===== config.mk =====
export PLATFORM = asap7
export DESIGN_NAME = cpu_seq_flat
export DESIGN_NICKNAME = d
export VERILOG_FILES = /design/src/rtl/cpu_seq_if.sv /design/src/rtl/cpu_seq.sv /design/src/flat_wrapper.sv
export SDC_FILE = /design/constraint.sdc
export NUM_CORES = 1
export LEC_CHECK = 0
export ABC_CLOCK_PERIOD_IN_PS = 250
export BUFFER_PORTS_ARGS = -buffer_cell BUFx2_ASAP7_75t_R
export CORE_AREA = 1 1 8.9 9.1
export CORNER = BC
export CTS_CLUSTER_SIZE = 10
export DETAILED_ROUTE_END_ITERATION = 16
export DIE_AREA = 0 0 9.9 10.1
export MAX_ROUTING_LAYER = M5
export PLACE_DENSITY = 0.81
export SYNTH_ARGS = -nofsm -noshare
export SYNTH_HDL_FRONTEND = slang
export SYNTH_SLANG_ARGS = --single-unit

===== constraint.sdc =====
# times in ps, capacitances in fF
create_clock -name tclk -period 250 [get_ports tclk]
set_clock_uncertainty 20 [all_clocks]
set_input_delay 37.5 -clock tclk [delete_from_list [all_inputs] [get_ports tclk]]
set_output_delay 37.5 -clock tclk [all_outputs]
set_load 3 [all_outputs]

===== src/rtl/cpu_seq_if.sv =====
// Memory bus between the cpu_seq sequencer and its 32 x 8 memory.
//   a_bus : 5-bit memory address, driven by the sequencer
//   wdata : 8-bit write data (the accumulator), driven by the sequencer
//   we    : write strobe; memory captures wdata at the tclk edge ending the cycle
//   rdata : 8-bit read data for the current a_bus, combinational from memory
// master = sequencer side, slave = memory side.
interface cpu_seq_if;
    logic [4:0] a_bus;
    logic [7:0] wdata;
    logic       we;
    logic [7:0] rdata;

    modport master (output a_bus, output wdata, output we, input rdata);
    modport slave  (input a_bus, input wdata, input we, output rdata);
endinterface


===== src/rtl/cpu_seq.sv =====
// cpu_seq: four-state accumulator-machine sequencer (FETCH, DECODE, EXEC_A,
// EXEC_B). Each instruction takes exactly four tclk cycles. IR[7:5] is the
// opcode and IR[4:0] the operand address.
// Ports:
//   tclk        : system clock, all state updates on its rising edge
//   rst_n       : asynchronous active-low reset
//   run         : level enable; when low the machine parks in FETCH
//   mem         : memory bus (a_bus, wdata, we out; rdata in)
//   instruction : instruction register
//   state       : current cycle state, FETCH=00 DECODE=01 EXEC_A=10 EXEC_B=11
//   acc         : accumulator
//   zero        : acc == 0
//   halted      : sticky after HLT, cleared only by reset
module cpu_seq #(
    parameter logic [4:0] RESET_PC = 5'd0
) (
    input  logic             tclk,
    input  logic             rst_n,
    input  logic             run,
    cpu_seq_if.master        mem,
    output logic [7:0]       instruction,
    output logic [1:0]       state,
    output logic [7:0]       acc,
    output logic             zero,
    output logic             halted
);

    typedef enum logic [1:0] {
        FETCH  = 2'b00,
        DECODE = 2'b01,
        EXEC_A = 2'b10,
        EXEC_B = 2'b11
    } state_t;

    typedef enum logic [2:0] {
        OP_ADD  = 3'b000,
        OP_HLT  = 3'b001,
        OP_NAND = 3'b010,
        OP_ST   = 3'b100,
        OP_LD   = 3'b101,
        OP_JPNZ = 3'b111
    } opcode_t;

    state_t     cur_state;
    state_t     next_state;
    logic [4:0] pc;
    logic [4:0] a_bus_c;
    logic       we_c;
    logic       fetch_go;
    opcode_t    op;
    logic [4:0] adr;

    assign op       = opcode_t'(instruction[7:5]);
    assign adr      = instruction[4:0];
    // A halted machine never leaves FETCH, which is what freezes IR, PC and acc.
    assign fetch_go = run && !halted;

    // NOTE: sequential state uses non-blocking assignments so every register
    // samples pre-edge values, independent of block ordering.
    always_ff @(posedge tclk or negedge rst_n) begin
        if (!rst_n) begin
            cur_state <= FETCH;
        end else begin
            cur_state <= next_state;
        end
    end

    // NOTE: every output of this block gets a default first so that no path
    // through the case leaves a signal unassigned and infers a latch.
    always_comb begin
        next_state = cur_state;
        a_bus_c    = pc;
        we_c       = 1'b0;
        case (cur_state)
            FETCH: begin
                if (fetch_go) begin
                    next_state = DECODE;
                end
            end
            DECODE: begin
                next_state = EXEC_A;
            end
            EXEC_A: begin
                next_state = EXEC_B;
                a_bus_c    = adr;
            end
            EXEC_B: begin
                next_state = FETCH;
                a_bus_c    = adr;
                // Decoded from the asynchronously reset state, so a reset
                // during EXEC_B drops the strobe immediately.
                we_c       = (op == OP_ST);
            end
            default: begin
                next_state = FETCH;
            end
        endcase
    end

    always_ff @(posedge tclk or negedge rst_n) begin
        if (!rst_n) begin
            pc          <= RESET_PC;
            instruction <= 8'h00;
            acc         <= 8'h00;
            halted      <= 1'b0;
        end else begin
            case (cur_state)
                FETCH: begin
                    if (fetch_go) begin
                        instruction <= mem.rdata;
                    end
                end
                DECODE: begin
                    pc <= pc + 5'd1;
                end
                EXEC_B: begin
                    case (op)
                        OP_ADD:  acc <= acc + mem.rdata;
                        OP_NAND: acc <= ~(acc & mem.rdata);
                        OP_LD:   acc <= mem.rdata;
                        // A taken jump replaces the increment done in DECODE.
                        OP_JPNZ: if (acc != 8'h00) pc <= adr;
                        OP_HLT:  halted <= 1'b1;
                        default: ;
                    endcase
                end
                default: ;
            endcase
        end
    end

    assign mem.a_bus = a_bus_c;
    assign mem.we    = we_c;
    assign mem.wdata = acc;
    assign state     = cur_state;
    assign zero      = (acc == 8'h00);

endmodule


===== src/flat_wrapper.sv =====
// flat-port wrapper written by rule: the top's interface ports become plain ports
module cpu_seq_flat 
#(
    parameter logic [4:0] RESET_PC = 5'd0
)
  (tclk, rst_n, run, instruction, state, acc, zero, halted, mem_a_bus, mem_wdata, mem_we, mem_rdata);
  cpu_seq_if mem_i ();
  input  logic tclk;
  input  logic rst_n;
  input  logic run;
  output logic [7:0] instruction;
  output logic [1:0] state;
  output logic [7:0] acc;
  output logic zero;
  output logic halted;
  output wire logic [$bits(mem_i.a_bus)-1:0] mem_a_bus;
  output wire logic [$bits(mem_i.wdata)-1:0] mem_wdata;
  output wire logic [$bits(mem_i.we)-1:0] mem_we;
  input wire logic [$bits(mem_i.rdata)-1:0] mem_rdata;
  assign mem_a_bus = mem_i.a_bus;
  assign mem_wdata = mem_i.wdata;
  assign mem_we = mem_i.we;
  assign mem_i.rdata = mem_rdata;
  cpu_seq #(.RESET_PC(RESET_PC)) u_core (.tclk(tclk), .rst_n(rst_n), .run(run), .mem(mem_i), .instruction(instruction), .state(state), .acc(acc), .zero(zero), .halted(halted));
endmodule

# Word-level counts from Yosys, hierarchy flattened
# Index checks and enable logic that the tools add are counted.
[totals] output_inout_bits=34 in_bits=11 register_bits=24
[classes] add_sub_neg=2 muxes=8 bitwise_logic=2 n_reduce_logical=13 eq_ne=11
[op_table] op="one-hot mux 8 bit (3 select lines)" count=1
[op_table] op="two-way mux 5 bit" count=3
[op_table] op="one-hot mux 5 bit (2 select lines)" count=1
[op_table] op="== test 3 bit, second input constant" count=3
[op_table] op="adder 8 bit" count=1
[op_table] op="AND 8 bit" count=1
[op_table] op="logical NOT 8 bit" count=1
[op_table] op="NOT 8 bit" count=1
[op_table] op="one-hot mux 2 bit (4 select lines)" count=1
[op_table] op="nonzero test 8 bit" count=1
[op_table] op="AND reduction 2 bit" count=3
[op_table] op="adder 5 x 1 -> 5 bit, second input constant" count=1
[op_table] op="== test 2 bit, second input constant" count=2
[op_table] op="inequality test 2 x 1 -> 1 bit, second input constant" count=2
[op_table] op="== test 3 x 1 -> 1 bit, second input constant" count=1
[op_table] op="== test 3 x 2 -> 1 bit, second input constant" count=1
[op_table] op="logical NOT 3 bit" count=1
[op_table] op="AND reduction 3 bit" count=1
[op_table] op="nonzero test 3 bit" count=1
[op_table] op="== test 2 x 1 -> 1 bit, second input constant" count=1
[op_table] op="logical NOT 2 bit" count=1
[op_table] op="two-way mux 2 bit" count=1
[op_table] op="inequality test 2 bit, second input constant" count=1
[op_table] op="nonzero test 2 bit" count=1
[op_table] op="other kinds (4)" count=4

# Depth between registers and ports, before layout
# Gate-level depths: netlist (run 1).
[logic_depth] ltp_word=4 ltp_mapped=9

# Least setup slack after synthesis (run 1)
# No wires, ideal clock.
[synth_path] path_type="register to register" startpoint="register u_core.acc[0]" endpoint="register u_core.acc[4]" arrival_ps=216.9 stages_incl_launch_ff=10 path_buffers=0 required_ps=224.3 setup_slack_ps=7.4 cell_sequence="DFFASRHQNx1 > INVx2 > AND2x2 > FAx1 > INVx1 > MAJx2 > AOI21x1 > XNOR2x2 > AO222x2 > AO22x1"
[synth_between] elab_chain_cells=2
[synth_rtl] item="from (decl)" line="cpu_seq.sv:23" text="output logic [7:0] acc,"
[synth_rtl] item="from (signal assigned)" line="cpu_seq.sv:118" text="OP_ADD: acc <= acc + mem.rdata;"
[synth_rtl] item="from (signal assigned)" line="cpu_seq.sv:119" text="OP_NAND: acc <= ~(acc & mem.rdata);"
[synth_rtl] item="from (signal assigned)" line="cpu_seq.sv:120" text="OP_LD: acc <= mem.rdata;"
[synth_rtl] item="adder 8 bit" line="cpu_seq.sv:118"
[synth_rtl] item="one-hot mux 8 bit (3 select lines)" line="cpu_seq.sv:117" text="case (op)"
# No other way between the ends.
# A chain may end at the register's enable or synchronous reset.

# Final worst setup path (run 1)
# Ends and elaborated chain as after synthesis.

==> impl_metrics.tcl, run 1 <==
set metrics [dict create \
    syn_avg_cell_area_sq_um 0.127 \
    cts_max_path_buffers 2 \
    cts.htree.levels 1 \
    ctsResizeCount 0 \
    dp.cells 348 \
    final_util_pct 58.1 \
    required_ps 266 \
    synth_compound_area_share_pct 29.1 \
    core_sq_um 61.3 \
    finalPower_mw 1.29 \
    tightest_slew_ps 103 \
    worstHoldPathType "in2async" \
    clk_pin_slew_worst_paths_ps 33 \
    dieArea_sq_um 100 \
    layout.cells.non_filler 361 \
    synthXorXnorAreaFrac_pct 4.82 \
    first_pass_iters 4 \
    die_width_microns 9.90 \
    vdd_drop_max_mv 6.04 \
    m4_length_microns 73 \
    syn_inst 235 \
    yosys_warnings 1 \
    vias 2445 \
    nNetsFinal 316 \
    leakage_nw 19.0 \
    ant_nets 0 \
    die_h_microns 10.1 \
    synth_comb_area_leader "compound AO/OA/AOI/OAI gates" \
    start_kind "register" \
    wl_microns 633 \
    slew_headroom_pct 67.9 \
    cts_sinks 24 \
    ys_ff_latch 24 \
    finalCriticalPeriod_ps 242 \
    cap_viol_max_count 0 \
    max_freq_mhz 4130 \
    finalSetupViolCount 0 \
    period_share_pct 97.0 \
    synth-simple-area-share_pct 22.3 \
    cts_setup_buffers 0 \
    crit_slowest_cell "DFFASRHQNx1" \
    syn2layout_area_growth_pct 19.0 \
    pre_cts_slack_ps 11.1 \
    wl_per_cell_microns 1.75 \
    grt_usage_pct 10.1 \
    critPathMaxFanout 2 \
    viasPerCell 6.77 \
    ys_dominant_reg_cell "DFFASRHQNx1" \
    netlist-cell-type-count 42 \
    m2_length_microns 223 \
    crit_family "compound AO/OA/AOI/OAI gates" \
    cts_made_buffers 3 \
    rsz0062_at_grt "no" \
    initial_core_util_pct 48.8 \
    status "finished clean" \
    ioPinCount 45 \
    pwr_density_cell_nw_per_um2 36200 \
    path_cells "INVx2, AND2x2, FAx1, INVx1, MAJx2, AOI21x1, XNOR2x2, AO222x2, AO22x1" \
    crit_buf_inv 2 \
    hold_viol 0 \
    arrival_ps 258 \
    fin_tns_setup_ps 0 \
    drv_slew 0 \
    grt_overflow_total 0 \
    port-buffer-count 44 \
    synth_adder_area_share_pct 1.56 \
    dpl.hpwl_microns 489 \
    ys_seq_area_share_pct 30.4 \
    drive_gt1_share_pct 43.6 \
    max_stage_delay_ps 52 \
    drt-initial-drc-count 82 \
    postPlaceCellArea_sq_um 34.7 \
    fillerInstances 373 \
    grt_pass1_vias 2238 \
    cts_root_buf "BUFx2" \
    netlist_area_sq_um 29.9 \
    worst_setup_path_end_kind "register" \
    finish.instance_area_sq_um 35.6 \
    holdWs_ps 0.862 \
    clock_latency_ps 38 \
    grt_max_degree 17 \
    num_rows 29 \
    async_flop_share_pct 100 \
    cts_tree "built" \
    setup_ws_ps 7.62 \
    grt_pass1_wl_microns 1020 \
    route.m3.wl_microns 313 \
    drc_errors 0 \
    path_class "reg2reg" \
    antenna_cells 0 \
    place_congestion 0.600 \
]
-- worst register-to-register path, delay by kind of cell, from the launching register on --
| family | cells | stage delay [ps] |
|---|---|---|
| AO/OA/AOI/OAI | 3 | 57 |
| flip-flops | 1 | 52 |
| adder cells (fa/ha/maj) | 2 | 45 |
| XOR/XNOR | 1 | 28 |
| buffers and inverters | 2 | 20 |
| AND/OR/NAND/NOR | 1 | 19 |
-- area by class of cell --
class | count | area [sq um] | share of cell area, %
Clock buffer | 3 | 0.219 | 0.614
Clock inverter | 1 | 0.0729 | 0.205
Inverter | 29 | 1.39 | 3.89
Multi-Input combinational cell | 158 | 17.3 | 48.5
Sequential cell | 24 | 9.10 | 25.5
Tap cell | 58 | 1.69 | 4.75
Tie cell | 24 | 1.05 | 2.95
Timing Repair Buffer | 64 | 4.83 | 13.5
-- synth_stat cells (3+ instances only) --
master       instances  area [sq um]
OA211x2              3         0.350
INVx1               22         0.962
AOI21x1              8         0.933
BUFx2               14          1.02
AO21x1              21          1.84
NAND2x1             13          1.14
OAI21x1              3         0.350
OR2x2                3         0.262
OA21x2              17          1.74
XNOR2x2              7          1.12
DFFASRHQNx1         24          9.10
OR3x1               10         0.875
AND3x1               6         0.525
INVx2                6         0.350
OR4x1                4         0.408
BUFx6f               5         0.729
NOR2x1              11         0.962
BUFx3                3         0.262
AO221x1              5         0.729
AND2x2              11         0.962
AO32x1               4         0.467
AO22x1               6         0.787
AND4x1               6         0.612
-- logic make-up (layout without fill, tap and decap cells) --
logic type,count (synthesis),count (layout)
XOR/XNOR,9,9
AO/OA/AOI/OAI,76,76
adder cells (fa/ha/maj),3,3
AND/OR/NAND/NOR,70,70
buffers and inverters,52,97
flip-flops,24,24
other,1,24
-- repair_timing --
| action | CTS | global route |
|---|---|---|
| hold endpoints to repair | 29 | 1 |
| hold buffers | 8 | 1 |
| endpoints found under the setup margin | 0 | 0 |
-- cell usage in the layout (no fill, tap or decap), types with 7 or more instances in the layout --
| cell | n |
|---|---|
| DFFASRHQNx1 | 24 |
| AOI21x1 | 8 |
| BUFx3 | 11 |
| NOR2x1 | 11 |
| AND2x2 | 11 |
| BUFx2 | 56 |
| XNOR2x2 | 7 |
| OR3x1 | 10 |
| AO21x1 | 21 |
| TIEHIx1 | 24 |
| OA21x2 | 17 |
| NAND2x1 | 13 |
| INVx1 | 22 |
-- routing by layer --
| layer | track usage, % | share of wire, % | vias up |
|---|---|---|---|
| M7 | - | 0 | - |
| M1 | - | - | 922 |
| M5 | 2.29 | 3.5 | 0 |
| M4 | 1.46 | 12 | 30 |
| M3 | 16.1 | 49 | 185 |
| M6 | - | 0 | 0 |
| M2 | 17.7 | 35 | 1308 |
-- sequential cells by signal (all words and copies together), names as in the netlist --
signal and flops:
u_core.halted 1, u_core.instruction 8, u_core.acc 8, u_core.pc 5, u_core.state 2
-- where the power goes --
part           switching, mW  internal (mW)
Clock                 0.0483         0.0189
Combinational          0.461          0.439
Sequential            0.0865          0.237
-- worst paths after layout --
path                                              end          start  cells after the start  slack [ps]
worst max-delay path                    u_core.acc[4]  u_core.acc[0]                      9           8
worst min-delay path            u_core.instruction[7]          rst_n                      3         0.9
worst max register to register          u_core.acc[4]  u_core.acc[0]                      9           8
worst min register to register          u_core.acc[1]  u_core.acc[1]                      1          25
max in group asynchronous                u_core.pc[0]          rst_n                      4         163
min in group tclk                     u_core.state[0]            run                      3           1
Note: power is estimated with default switching activity, not from simulation.
==> run 2: changes to the inputs <==
- ABC_AREA: unset -> 1
- CORE_AREA: 1 1 8.9 9.1 -> 1 1 9.1 9.3
- CTS_CLUSTER_DIAMETER: unset -> 40
- DIE_AREA: 0 0 9.9 10.1 -> 0 0 10.1 10.3
- PLACE_DENSITY: 0.81 -> 0.8
- SKIP_LAST_GASP: unset -> 1
==> run 2 against run 1 <==
  * Setup slack better by 12 ps
  * Register-to-register slack improved by 25 ps
  * Wire length fell by 8.1%
  * First-iteration DRC count is 83% lower
  * Clock power grew 0.6%
  * Sequential cell count did not move
  * Critical path depth shrank 6
  * Combinational power grew 13%
  * Global-route usage shrank 1.0 points
  * Largest cell class unchanged
==> impl_metrics.tcl, run 2 <==
set metrics [dict create \
    status "finished clean" \
    synth.top_cell.area_share_pct 29.1 \
    antenna_cells 0 \
    grt_pass1_vias 2184 \
    start_kind "register" \
    fin_tns_setup_ps 0 \
    first_pass_iters 2 \
    clk_pin_slew_worst_paths_ps 33 \
    ioPinCount 45 \
    layout.cells.non_filler 383 \
    path_class "reg2out" \
    vias 2266 \
    synthTopCellsByCount "36 x NOR2x1, 33 x INVx1, 27 x NAND2x1, 24 x DFFASRHQNx1, 21 x AO21x1" \
    period_share_pct 92.3 \
    cts_max_path_buffers 2 \
    p_sw_mw 0.719 \
    pwr_density_cell_nw_per_um2 39000 \
    num_rows 30 \
    max_freq_mhz 4330 \
    arrival_ps 173 \
    syn_avg_cell_area_sq_um 0.120 \
    mostFrequentLayoutCells "53 x BUFx2, 36 x NOR2x1, 33 x INVx1, 27 x NAND2x1" \
    cts_made_buffers 3 \
    finalSetupViolCount 0 \
    drc_errors 0 \
    dp.cells 373 \
    max_stage_delay_ps 65 \
    cap_viol_max_count 0 \
    crit_buf_inv 1 \
    pwr-share-clk_pct 4.7 \
    synth_area_leader_cell "DFFASRHQNx1" \
    cts_setup_buffers 0 \
    top_regs "u_core.acc: 8 flops, u_core.instruction: 8 flops, u_core.pc: 5 flops" \
    ctsResizeCount 0 \
    netlist-cell-type-count 32 \
    ctsHoldBuffers 6 \
    syn_inst 260 \
    grt_pass1_wl_microns 964 \
    crit_family "flip-flops" \
    slew_headroom_pct 81.5 \
    port-buffer-count 44 \
    cts_root_buf "BUFx2" \
    initial_core_util_pct 48.0 \
    nNetsFinal 336 \
    final_util_pct 56.5 \
    worst_setup_path_end_kind "primary output" \
    holdWs_ps 0.774 \
    ys_top_cells_by_area "DFFASRHQNx1 29%, NOR2x1 10%, NAND2x1 7.6%" \
    syn2layout_area_growth_pct 17.7 \
    wl_per_cell_microns 1.52 \
    grt_overflow_total 0 \
    drt-initial-drc-count 14 \
    required_ps 193 \
    grt_usage_pct 9.08 \
    seqPwrFrac_pct 24.1 \
    ant_nets 0 \
    hold_viol 0 \
    worstHoldPathType "in2reg" \
    path_cells "NOR2x1, AND4x1, BUFx2" \
    finalCriticalPeriod_ps 231 \
    core_sq_um 65.2 \
    cts.htree.levels 1 \
    critPathMaxFanout 6 \
    ys_dominant_reg_cell "DFFASRHQNx1" \
    grt_max_degree 19 \
    ys_seq_area_share_pct 29.1 \
    synth_most_common_cell "NOR2x1" \
    cts_tree "built" \
    viasPerCell 5.92 \
    async_flop_share_pct 100 \
    rsz0062_at_grt "no" \
    combPwrFrac_pct 71.2 \
    die_width_microns 10.1 \
    cts_sinks 24 \
    crit_slowest_cell "DFFASRHQNx1" \
    power.share.switching_pct 50.1 \
    clock_latency_ps 38 \
    p_int_mw 0.715 \
    die_h_microns 10.3 \
    netlist_area_sq_um 31.3 \
    yosys_warnings 1 \
    drive_gt1_share_pct 32.8 \
    drv_slew 0 \
    layout_commonest_cell "BUFx2" \
    place_congestion 0.543 \
    leakage_nw 18.9 \
    wl_microns 582 \
    vdd_drop_max_mv 6.93 \
    dpl.hpwl_microns 471 \
    dieArea_sq_um 104 \
    tightest_slew_ps 59.2 \
    ys_ff_latch 24 \
]
## run 2: cell count changes after synthesis, sizes merged, moves of 5 or more
cell   delta
OAI21    +14
INV      +13
AO221     -6
OA21     -12
OR4       -5
XOR2      +9
NOR2     +23
OR3      -10
AOI21     +7
NAND2    +14
## run 2: final timing paths
| check | start | to | slack (ps) | cells after the start |
|---|---|---|---|---|
| setup / recovery | u_core.state[1] | mem_we | 19 | 3 |
| hold / removal | mem_rdata[4] | u_core.instruction[4] | 0.8 | 2 |
| setup reg to reg | u_core.acc[1] | u_core.acc[6] | 33 | 8 |
| hold reg to reg | u_core.pc[2] | u_core.pc[2] | 18 | 1 |
| max in group asynchronous | rst_n | u_core.acc[5] | 158 | 4 |
| min in group asynchronous | rst_n | u_core.instruction[3] | 5 | 3 |
## run 2: per-layer routing
metal | up-vias | track usage [%] | routed length [microns]
M3 | 118 | 14.4 | 289
M1 | 913 | - | -
M2 | 1212 | 15.5 | 226
M7 | - | - | 0
M4 | 23 | 1.27 | 41
M6 | 0 | - | 0
M5 | 0 | 2.58 | 25
## run 2: cells by family after synthesis
logic type / count (synthesis) / synth area share (%)
flip-flops: 24 / 29.1
adder cells (fa/ha/maj): 1 / 0.653
buffers and inverters: 62 / 11.9
AO/OA/AOI/OAI: 70 / 24.7
XOR/XNOR: 17 / 8.72
AND/OR/NAND/NOR: 85 / 24.8
other: 1 / 0.140
## run 2: power by group through the flow
| stage | logic (mW) | clock network (mW) | registers [mW] |
|---|---|---|---|
| after floorplan | 0.884 | 0 | 0.330 |
| after global placement | 1.01 | 0 | 0.348 |
| after detailed placement | 1.02 | 0 | 0.350 |
| after CTS | 1.03 | 0.0678 | 0.346 |
| after global routing | 1.06 | 0.0708 | 0.352 |
| final | 1.02 | 0.0676 | 0.346 |
## run 2: worst reg2reg max path: stages, from the launching register on
cell	delay [ps]
DFFASRHQNx1	55
INVx1	25
FAx1	25
INVx1	15
NAND3x1	19
NOR2x1	14
NOR3x1	12
OAI21x1	9
AOI21x1	10
## run 2: cell type report
type                            count  area [sq um]
Sequential cell                    24          9.10
Tap cell                           60          1.75
Inverter                           42          2.03
Timing Repair Buffer               56          4.17
Multi-Input combinational cell    173          18.4
Fill cell                         365          28.4
Clock inverter                      1        0.0729
Tie cell                           24          1.05
Clock buffer                        3         0.219
## run 2: stage by stage
stage | area (sq um) | worst slack, ps | power (mW)
2_1_floorplan | 32.3 | 37.0 | 1.21
3_3_place_gp | 36.1 | 37.5 | 1.36
3_5_place_dp | 36.1 | 35.3 | 1.37
4_1_cts | 36.8 | 18.9 | 1.44
5_1_grt | 36.8 | 12.8 | 1.49
6_report | 36.8 | 19.2 | 1.43
